**src/rtl/shift_add_multiplier.sv**
```systemverilog
// Multi-cycle shift-and-add multiplier for MULT/MULTU (HI/LO unit), one partial product per cycle.
// Optional MADD/MADDU accumulation into {hi,lo} is enabled by defining MULT_MADD_EN.
module shift_add_multiplier #(
  parameter int unsigned WIDTH = 32
) (
  input  logic             clk,
  input  logic             rst_n,
  input  logic             start_i,
  input  logic             is_signed_i,
  input  logic [WIDTH-1:0] op_a_i,
  input  logic [WIDTH-1:0] op_b_i,
  input  logic             madd_i,
  output logic             busy_o,
  output logic             done_o,
  output logic [WIDTH-1:0] hi_o,
  output logic [WIDTH-1:0] lo_o
);

  localparam int unsigned CntW = (WIDTH > 1) ? $clog2(WIDTH) : 1;
  localparam logic [CntW-1:0] CntInit = CntW'(WIDTH - 1);

  typedef enum logic [1:0] {StIdle, StRun, StFix, StDone} state_e;

  state_e             state_q, state_d;
  logic [CntW-1:0]    cnt_q, cnt_d;
  logic [WIDTH-1:0]   mcand_q, mcand_d;
  logic [WIDTH-1:0]   mplier_q, mplier_d;
  logic [2*WIDTH-1:0] acc_q, acc_d;
  logic               neg_q, neg_d;
  logic [WIDTH-1:0]   hi_q, hi_d;
  logic [WIDTH-1:0]   lo_q, lo_d;
  logic               load;
  logic [WIDTH:0]     sum;
  logic [2*WIDTH-1:0] prod;
  logic [2*WIDTH-1:0] result;

`ifdef MULT_MADD_EN
  logic madd_q, madd_d;
`else
  logic unused_madd;
  assign unused_madd = madd_i;
`endif

  // Carry out of the upper-half add is kept and shifted back into the accumulator.
  assign sum  = {1'b0, acc_q[2*WIDTH-1:WIDTH]} + {1'b0, (mplier_q[0] ? mcand_q : '0)};
  assign prod = neg_q ? -acc_q : acc_q;

`ifdef MULT_MADD_EN
  assign result = madd_q ? ({hi_q, lo_q} + prod) : prod;
`else
  assign result = prod;
`endif

  always_comb begin
    state_d  = state_q;
    cnt_d    = cnt_q;
    mcand_d  = mcand_q;
    mplier_d = mplier_q;
    acc_d    = acc_q;
    neg_d    = neg_q;
    hi_d     = hi_q;
    lo_d     = lo_q;
    load     = 1'b0;
`ifdef MULT_MADD_EN
    madd_d   = madd_q;
`endif

    unique case (state_q)
      StIdle: load = start_i;
      StRun: begin
        acc_d    = {sum, acc_q[WIDTH-1:1]};
        mplier_d = mplier_q >> 1;
        if (cnt_q == '0) begin
          state_d = StFix;
        end else begin
          cnt_d = cnt_q - 1'b1;
        end
      end
      StFix: begin
        {hi_d, lo_d} = result;
        state_d      = StDone;
      end
      StDone: begin
        load    = start_i;
        state_d = StIdle;
      end
      default: state_d = StIdle;
    endcase

    // Operands are captured only from IDLE/DONE, so start during RUN/FIX is ignored.
    if (load) begin
      state_d  = StRun;
      cnt_d    = CntInit;
      mcand_d  = (is_signed_i && op_a_i[WIDTH-1]) ? -op_a_i : op_a_i;
      mplier_d = (is_signed_i && op_b_i[WIDTH-1]) ? -op_b_i : op_b_i;
      neg_d    = is_signed_i & (op_a_i[WIDTH-1] ^ op_b_i[WIDTH-1]);
      acc_d    = '0;
`ifdef MULT_MADD_EN
      madd_d   = madd_i;
`endif
    end
  end

  always_ff @(posedge clk or negedge rst_n) begin
    if (!rst_n) begin
      state_q  <= StIdle;
      cnt_q    <= '0;
      mcand_q  <= '0;
      mplier_q <= '0;
      acc_q    <= '0;
      neg_q    <= 1'b0;
      hi_q     <= '0;
      lo_q     <= '0;
`ifdef MULT_MADD_EN
      madd_q   <= 1'b0;
`endif
    end else begin
      state_q  <= state_d;
      cnt_q    <= cnt_d;
      mcand_q  <= mcand_d;
      mplier_q <= mplier_d;
      acc_q    <= acc_d;
      neg_q    <= neg_d;
      hi_q     <= hi_d;
      lo_q     <= lo_d;
`ifdef MULT_MADD_EN
      madd_q   <= madd_d;
`endif
    end
  end

  assign busy_o = (state_q == StRun) || (state_q == StFix);
  assign done_o = (state_q == StDone);
  assign hi_o   = hi_q;
  assign lo_o   = lo_q;

endmodule

```
**config.mk**
```make
export PLATFORM = ihp-sg13g2
export DESIGN_NAME = shift_add_multiplier
export DESIGN_NICKNAME = d
export VERILOG_FILES = /design/src/rtl/shift_add_multiplier.sv
export SDC_FILE = /design/constraint.sdc
export NUM_CORES = 1
export LEC_CHECK = 0
export BUFFER_PORTS_ARGS = -buffer_cell sg13g2_buf_4
export CELL_PAD_IN_SITES_DETAIL_PLACEMENT = 1
export CELL_PAD_IN_SITES_GLOBAL_PLACEMENT = 2
export CORE_UTILIZATION = 39
export DETAILED_ROUTE_END_ITERATION = 6
export PLACE_DENSITY = 0.88
export SETUP_SLACK_MARGIN = 0.2
export SYNTH_ARGS = -nofsm -noshare
export SYNTH_HDL_FRONTEND = slang
export SYNTH_SLANG_ARGS = --single-unit
```
**constraint.sdc**
```tcl
create_clock -name clk -period 2.8 [get_ports clk]
set_input_delay 0.14 -clock clk [delete_from_list [all_inputs] [get_ports clk]]
set_output_delay 0.14 -clock clk [all_outputs]
set_load 0.03 [all_outputs]
```
==> results.json, run 1 <==
{
  "power.switching_mw": 4.46,
  "rows": 64,
  "finish.instance_area_sq_mm": 0.0281,
  "outcome": "complete, but fails checks",
  "whs_ns": 0.0342,
  "grt_max_degree": 17,
  "power.density_mw_per_mm2": 486,
  "setup_tns_ns": 0,
  "first_iter_violations": 494,
  "grt_pass1_vias": 12700,
  "sw_frac_of_total": 0.327,
  "max_freq_mhz": 400,
  "drive_gt1_frac": 0.103,
  "hpwl_um": 40900,
  "clk_latency_ns": 0.38,
  "wl_um": 52200,
  "cp_top_family": "simple AND/OR/NAND/NOR gates",
  "min_period_ns": 2.50,
  "finalClockSkew_ns": 0.00735,
  "yosysWarnings": 1,
  "synth_largest_area_cell": "dfrbpq_1",
  "cts_root_buf": "buf_8",
  "crit_buf_inv": 4,
  "yosysSeqAreaShare": 0.418,
  "routed_via_density": 6.11,
  "vias": 11700,
  "rsz0062_at_grt": "true",
  "synthCells": 1633,
  "final.period_utilization": 0.894,
  "path_clk_slew_ns": 0.03,
  "p_comb_frac": 0.355,
  "cts_max_level": 5,
  "finalPower_mw": 13.7,
  "synth_most_common_cell": "o21ai_1",
  "dieArea_sq_mm": 0.0785,
  "wire_per_inst_um": 27.3,
  "metal3_usage": 0.145,
  "hp-class": "in -> reg",
  "crit_type": "in -> reg",
  "gp_congestion": 0.511,
  "cp.arrival_ns": 2.75,
  "cp-end-kind": "flop",
  "cts_tree": "built",
  "numCtsBuffers": 49,
  "ys_top_cells_by_count": "o21ai_1, nand2_1, dfrbpq_1, buf_1, xnor2_1",
  "worstSetupStartpointType": "primary input",
  "pwr-share-seq": 0.454,
  "clockPowerShare": 0.191,
  "die_x_um": 280,
  "p_leak_nw": 1950,
  "grt_use_metal2": 0.208,
  "io_pins": 135,
  "netlist_area_sq_mm": 0.0234,
  "peakVddDrop_v": 0.0106,
  "io_buffers": 133,
  "hold_viol_final": 0,
  "ant_nets": 0,
  "critical-path-max-stage-delay_ns": 0.40,
  "core_sq_mm": 0.0592,
  "drv_fanout": 1,
  "clock-sinks": 200,
  "syn_nets": 1702,
  "antenna_found_initial": 0,
  "p_int_mw": 9.21,
  "first_pass_iters": 4,
  "nets": 1978,
  "synth.distinct_cells": 29,
  "setup_viol": 0,
  "crit_chain": "dlygate4sd3_1 > buf_4 > nor4_1 > and4_1 > nand2b_1 > nor3_1 > nand4_1 > buf_2 > nor4_2 > nand2_1 > or3_1 > o21ai_1 > nand3_1 > dlygate4sd3_1 > nand2_1",
  "track_usage": 0.0873,
  "cap_violations": 0,
  "worst-path-max-fanout": 5,
  "cpMaxStageDelayCell": "dlygate4sd3_1",
  "ys_top_cells_by_area": "dfrbpq_1, o21ai_1, nand2_1, xnor2_1, xor2_1",
  "grt_overflow": 0,
  "drv_slew": 0,
  "metal4_usage": 0.00132,
  "synth_ff_type": "dfrbpq_1",
  "cts_buffer_depth": 3,
  "tap_cells": 0,
  "tightest_slew_ns": 0.436,
  "regArea_sq_mm": 0.00980,
  "multi_input_area_sq_mm": 0.0122,
  "nFillCells": 4072,
  "start_util": 0.396,
  "drc": 0,
  "synth.top_cell.area_share": 0.418,
  "insertedDiodeCount": 0,
  "synth_seq_cells": 200,
  "syn2layout_area_growth_pct": 20.0,
  "die_h_um": 280,
  "relSlewSlack": 0.826,
  "busiest_layer": "Metal2",
  "dpl_cell_area_sq_mm": 0.0256,
  "violations": "max-fanout violations",
  "cp.required_ns": 3.05,
  "grt_pass1_wl_um": 83000,
  "syn_area_per_cell_sq_um": 14.3
}
## power groups by stage
stage / registers, mW / clock network, mW / logic [mW]
floorplan: 6.00 / 0 / 3.47
global placement: 6.21 / 0 / 4.63
detailed placement: 6.25 / 0 / 4.78
CTS: 6.22 / 2.65 / 4.86
global route: 6.33 / 2.78 / 5.41
finish: 6.20 / 2.62 / 4.85
## tightest hold or removal path, stage by stage
cell and delay [ns]:
buf_4 0.06, xor2_1 0.10, o21ai_1 0.07
## per-layer routing
metal / wire, um / vias to the layer above / share of wire
Metal1: - / 6229 / -
Metal2: 27600 / 5349 / 0.53
Metal5: 0 / - / 0
Metal4: 873 / 0 / 0.017
Metal3: 23700 / 130 / 0.45
## through the flow
step,utilization,cells,worst slack [ns]
finish,0.475,1915,0.298
global route,0.475,1915,0.124
CTS,0.473,1911,0.235
detailed placement,0.432,1798,0.350
global placement,0.432,1798,0.389
floorplan,-,1633,0.729
## worst paths after layout
check                           startpoint      endpoint  slack (ns)  cells after the start
worst max-delay path             op_b_i[0]  mplier_q[31]        0.30                     15
max in group asynchronous            rst_n       lo_o[9]        1.52                      6
worst min-delay path            op_a_i[29]   mcand_q[29]        0.03                      3
worst max register to register    acc_q[1]      hi_o[31]        0.44                     11
min in group asynchronous            rst_n   mcand_q[12]        0.37                      2
worst min register to register     lo_o[9]       lo_o[9]        0.28                      2
## registers in the layout, indices dropped and copies added, names as in the netlist
register and count:
neg_q 1, state_q 2, acc_q 64, cnt_q 5, mcand_q 32, lo_o 32
hi_o 32, mplier_q 32
## cell type report
class                   count  area share
multi-input cells        1219       0.434
flip-flops and latches    200       0.349
repair buffers            365       0.148
clock buffers              49      0.0535
inverters                  74      0.0143
clock inverters             8     0.00155
## cell families (layout without fill, tap and decap cells)
kind of cell,Yosys count,in the layout,share of synthesized area
AO/OA/AOI/OAI,399,399,0.161
XOR/XNOR,182,182,0.113
AND/OR/NAND/NOR,608,608,0.223
buffers and inverters,214,496,0.0620
multiplexers,30,30,0.0232
flip-flops,200,200,0.418
## repair_timing
item                                    CTS  global route
endpoints found under the hold margin    56             2
hold buffers                             56             2
setup buffers                             0             2
gates resized for setup                   0             4
endpoints found under the setup margin    0             8
## cells in the final DEF (no fill, tap or decap), drive strengths merged
cell	n
or3	14
and4	3
dfrbpq	200
xnor2	103
xor2	79
a21oi	56
nand3	88
or2	23
a22oi	18
nand2b	25
o21ai	298
and3	9
nand2	244
dlygate4sd3	58
and2	28
nor3	36
nor4	24
nor2b	7
nand4	11
mux2	30
inv	82
nand3b	4
or4	10
a221oi	12
nor2	82
a21o	15
buf	356
Note: power is estimated with default switching activity, not from simulation.
==> run 2: changes to the inputs <==
Settings changed: GPL_ROUTABILITY_DRIVEN set to 0, RECOVER_POWER set to 50.
Clock period 2.8 ns to 2.45 ns, I/O delays scaled along.
==> results.json, run 2 (same netlist as run 1, synthesis figures left out) <==
{
  "rows": 64,
  "r2r_cells": 12,
  "numCtsBuffers": 49,
  "cts_max_level": 5,
  "drv_fanout": 1,
  "grt_pass1_vias": 12900,
  "antenna_found_initial": 0,
  "power.density_mw_per_mm2": 554,
  "cap_violations": 0,
  "clock-sinks": 200,
  "worstSetupStartpointType": "flop",
  "cts_tree": "built",
  "outcome": "complete, but fails checks",
  "r2r_end": "hi_o[30]",
  "p_leak_nw": 1910,
  "largest-register": "acc_q",
  "finalClockSkew_ns": 0.00770,
  "relSlewSlack": 0.824,
  "endpoint": "hi_o[30]",
  "final_common_cell": "o21ai_1",
  "mostFrequentLayoutCells": "o21ai_1, buf_1, nand2_1",
  "grt_pass1_wl_um": 84900,
  "tightest_slew_ns": 0.441,
  "routed_via_density": 6.07,
  "whs_ns": 0.0178,
  "peakVddDrop_v": 0.0115,
  "path_clk_slew_ns": 0.03,
  "tap_cells": 0,
  "io_pins": 135,
  "crit_chain": "or3_1 > nor4_2 > nand4_1 > or4_1 > nor4_2 > nand3b_1 > or3_1 > or4_1 > buf_1 > nand2_2 > xnor2_1 > o21ai_1",
  "grt_overflow": 0,
  "max_freq_mhz": 455,
  "grt_max_degree": 17,
  "hold_viol_final": 0,
  "cts_buffer_depth": 3,
  "die_h_um": 280,
  "dieArea_sq_mm": 0.0785,
  "insertedDiodeCount": 0,
  "io_buffers": 133,
  "clk_latency_ns": 0.38,
  "cts_root_buf": "buf_8",
  "start_util": 0.396,
  "first_iter_violations": 580,
  "syn2layout_area_growth_pct": 20.5,
  "cp.arrival_ns": 2.43,
  "drive_gt1_frac": 0.0805,
  "largest_reg_flops": 64,
  "track_usage": 0.0896,
  "ant_nets": 0,
  "worst-path-max-fanout": 4,
  "drc": 0,
  "reg2reg_setup_slack_ns": 0.25,
  "die_x_um": 280,
  "setup_viol": 0,
  "violations": "max-fanout violations",
  "hp-class": "in -> reg",
  "critPathLaunch": "acc_q[2]",
  "setup_tns_ns": 0,
  "cpMaxStageDelayCell": "or4_1",
  "reg2reg_from": "acc_q[2]",
  "critical-path-max-stage-delay_ns": 0.30,
  "vias": 12000,
  "cp-end-kind": "flop",
  "final.period_utilization": 0.896,
  "cp.required_ns": 2.69,
  "nets": 2039,
  "hpwl_um": 41200,
  "core_sq_mm": 0.0592,
  "first_pass_iters": 4,
  "min_period_ns": 2.20,
  "rsz0062_at_grt": "true",
  "crit_type": "reg -> reg",
  "wl_um": 53800,
  "wire_per_inst_um": 27.2,
  "drv_slew": 0
}
==> run 2: worst min-delay path by stage <==
stage	startpoint	cells past startpoint	slack, ns	endpoint
2_1_floorplan	rst_n	0	0.22	acc_q[0]
5_1_grt	op_a_i[23]	4	0.005	mcand_q[23]
6_report	op_a_i[14]	3	0.02	mcand_q[14]
3_5_place_dp	lo_o[29]	2	0.28	lo_o[29]
4_1_cts	op_a_i[20]	3	0.002	mcand_q[20]
3_3_place_gp	hi_o[17]	2	0.28	hi_o[17]
==> run 2: layer usage <==
metal,global-route usage,wire length [um]
Metal5,0,0
Metal4,0.000603,771
Metal3,0.147,24100
Metal2,0.217,29000
==> run 2: power by group <==
part	internal, mW	switching, mW	total (mW)
logic	2.26	3.29	5.55
registers	6.24	0.833	7.08
clock network	1.95	1.06	3.02
==> run 2: cell type report <==
class / count / area, sq um
fillers: 4142 / 31000
flip-flops and latches: 200 / 9810
clock inverters: 8 / 43.5
inverters: 74 / 410
repair buffers: 426 / 4210
multi-input cells: 1219 / 12300
clock buffers: 49 / 1500
==> run 2: what timing repair did <==
action                                  in CTS  in global routing
pin swaps                                    3                 31
hold buffers                                61                  0
resized for setup                            4                 28
endpoints found under the hold margin       60                  0
setup buffers                                3                 34
endpoints found under the setup margin      10                 25
==> run 2: metrics by stage <==
stage / instance area, sq um / worst slack [ns] / power [mW] / utilization / std cells
3_3_place_gp: 25700 / 0.170 / 12.5 / 0.435 / 1821
4_1_cts: 28300 / 0.183 / 15.8 / 0.478 / 1942
2_1_floorplan: 23400 / 0.379 / 10.8 / - / 1633
5_1_grt: 28200 / 0.121 / 16.6 / 0.477 / 1976
6_report: 28200 / 0.254 / 15.6 / 0.477 / 1976
3_5_place_dp: 25700 / 0.0903 / 12.7 / 0.435 / 1821
==> run 2: worst max-delay path: cells and delay by family, from the launching register on <==
family,cells,cell delay [ns]
buffers and inverters,1,0.08
AO/OA/AOI/OAI,1,0.11
XOR/XNOR,1,0.07
flip-flops,1,0.19
AND/OR/NAND/NOR,9,1.61
==> run 3: changes to the inputs <==
--- a/config.mk
+++ b/config.mk
@@ -6,11 +6,11 @@
 export NUM_CORES = 1
 export LEC_CHECK = 0
-export BUFFER_PORTS_ARGS = -buffer_cell sg13g2_buf_4
 export CELL_PAD_IN_SITES_DETAIL_PLACEMENT = 1
 export CELL_PAD_IN_SITES_GLOBAL_PLACEMENT = 2
-export CORE_UTILIZATION = 39
+export CORE_UTILIZATION = 40
 export DETAILED_ROUTE_END_ITERATION = 6
+export DONT_BUFFER_PORTS = 1
 export GPL_ROUTABILITY_DRIVEN = 0
-export PLACE_DENSITY = 0.88
+export PLACE_DENSITY = 0.86
 export RECOVER_POWER = 50
 export SETUP_SLACK_MARGIN = 0.2
==> constraint.sdc (replaced) <==
create_clock -name clk -period 2.45 [get_ports clk]
set_input_delay 0.1225 -clock clk [delete_from_list [all_inputs] [get_ports clk]]
set_output_delay 0.1225 -clock clk [all_outputs]
set_load 0.005 [all_outputs]
==> results.json, run 3 (same netlist as run 1, synthesis figures left out) <==
{
  "outcome": "complete, but fails checks",
  "violations": "negative hold slack, max-fanout violations",
  "cp.arrival_ns": 2.42,
  "drv_slew": 0,
  "cts_root_buf": "buf_8",
  "cts_max_level": 5,
  "max_freq_mhz": 461,
  "layout_setup_ws_ns": 0.281,
  "vias": 11600,
  "rows": 63,
  "hp-class": "in -> async",
  "dp_slack_ns": 0.113,
  "cp-end-kind": "flop",
  "hpwl_um": 38500,
  "drive_gt1_frac": 0.0495,
  "finalClockSkew_ns": 0.0106,
  "io_pins": 135,
  "grt_pass1_wl_um": 82200,
  "tap_cells": 0,
  "critical-path-max-stage-delay_ns": 0.23,
  "wl_um": 52200,
  "setup_viol": 0,
  "stdcell_count": 1818,
  "die_x_um": 277,
  "crit_buf_inv": 1,
  "path_clk_slew_ns": 0.03,
  "relSlewSlack": 0.770,
  "cts_tree": "built",
  "mostFrequentLayoutCells": "o21ai_1, nand2_1, dfrbpq_1",
  "core_sq_mm": 0.0575,
  "ant_nets": 0,
  "antenna_found_initial": 0,
  "power.density_mw_per_mm2": 563,
  "largest_reg_flops": 64,
  "route.metal3.wl_um": 24100,
  "dp_cells": 1649,
  "dr.max_layer_used": "Metal4",
  "first_iter_violations": 511,
  "setup_tns_ns": 0,
  "cp_top_family": "simple AND/OR/NAND/NOR gates",
  "worst-path-max-fanout": 4,
  "nets": 1881,
  "rsz0062_at_grt": "true",
  "grt_max_degree": 201,
  "peakVddDrop_v": 0.0168,
  "largest-register": "acc_q",
  "wire_per_inst_um": 28.7,
  "cpMaxStageDelayCell": "or4_1",
  "grt_overflow": 0,
  "crit_chain": "or4_1 > or4_1 > nor4_2 > nand3_1 > nor4_2 > nand3b_1 > or3_1 > buf_2 > nand2b_1 > o21ai_1 > xor2_1 > o21ai_1",
  "drc": 0,
  "cts_buffer_depth": 3,
  "wl_metal4_um": 706,
  "cap_violations": 0,
  "grt_pass1_vias": 12300,
  "hold_viol_final": 23,
  "cp.required_ns": 2.70,
  "die_h_um": 277,
  "tightest_slew_ns": 0.578,
  "clk_latency_ns": 0.38,
  "whs_ns": -0.114,
  "nFillCells": 3952,
  "crit_type": "reg -> reg",
  "clock-sinks": 200,
  "p_leak_nw": 1920,
  "start_util": 0.408,
  "final_common_cell": "o21ai_1",
  "metal2_length_um": 27400,
  "numCtsBuffers": 49,
  "final.period_utilization": 0.885,
  "routed_via_density": 6.40,
  "dieArea_sq_mm": 0.0767,
  "io_buffers": 0,
  "worstSetupStartpointType": "flop",
  "track_usage": 0.0886,
  "insertedDiodeCount": 0,
  "first_pass_iters": 4,
  "min_period_ns": 2.17,
  "drv_fanout": 1,
  "syn2layout_area_growth_pct": 14.2
}
[run 3: per-layer routing]
layer,vias to the layer above,GRT usage
Metal4,0,0.000225
Metal2,5494,0.215
Metal3,116,0.146
Metal1,6033,-
Metal5,-,0
[run 3: power breakdown]
| group | switching [mW] | internal (mW) | total (mW) |
|---|---|---|---|
| Sequential | 0.893 | 6.25 | 7.15 |
| Clock | 1.04 | 1.95 | 2.99 |
| Combinational | 2.80 | 2.13 | 4.93 |
| Total | 4.73 | 10.3 | 15.1 |
[run 3: worst paths after layout]
check,from,endpoint,slack [ns],cells after the start
setup / recovery,acc_q[26],hi_o[29],0.28,12
hold / removal,rst_n,mcand_q[12],-0.11,0
setup reg to reg,acc_q[26],hi_o[29],0.28,12
hold reg to reg,acc_q[31],acc_q[31],0.29,2
max in group asynchronous,rst_n,acc_q[9],2.13,0
min in group clk,op_a_i[16],mcand_q[17],0.01,4
[run 3: area by class of cell]
type	instances	area [sq um]	share of cell area
clock buffers	49	1500	0.0562
clock inverters	8	43.5	0.00163
inverters	74	406	0.0152
multi-input cells	1219	12200	0.457
flip-flops and latches	200	9810	0.367
repair buffers	268	2770	0.103
[run 3: repair_timing]
| item | CTS | global route |
|---|---|---|
| pin swaps | 2 | 34 |
| resized for setup | 2 | 22 |
| endpoints found under the setup margin | 7 | 23 |
| setup buffers | 2 | 30 |
| hold buffers | 80 | 0 |
| endpoints found under the hold margin | 66 | 0 |
[run 3: stage by stage]
| stage | total power [mW] | instance area (sq um) | hold slack (ns) | utilization |
|---|---|---|---|---|
| final | 15.1 | 26700 | -0.114 | 0.465 |
| after global routing | 16.0 | 26700 | 0.0173 | 0.465 |
| after CTS | 15.1 | 26400 | 0.00428 | 0.460 |
| after detailed placement | 11.9 | 23600 | 0.233 | 0.410 |
| after global placement | 11.7 | 23500 | 0.227 | 0.410 |
| after floorplan | 10.5 | 23400 | 0.219 | - |
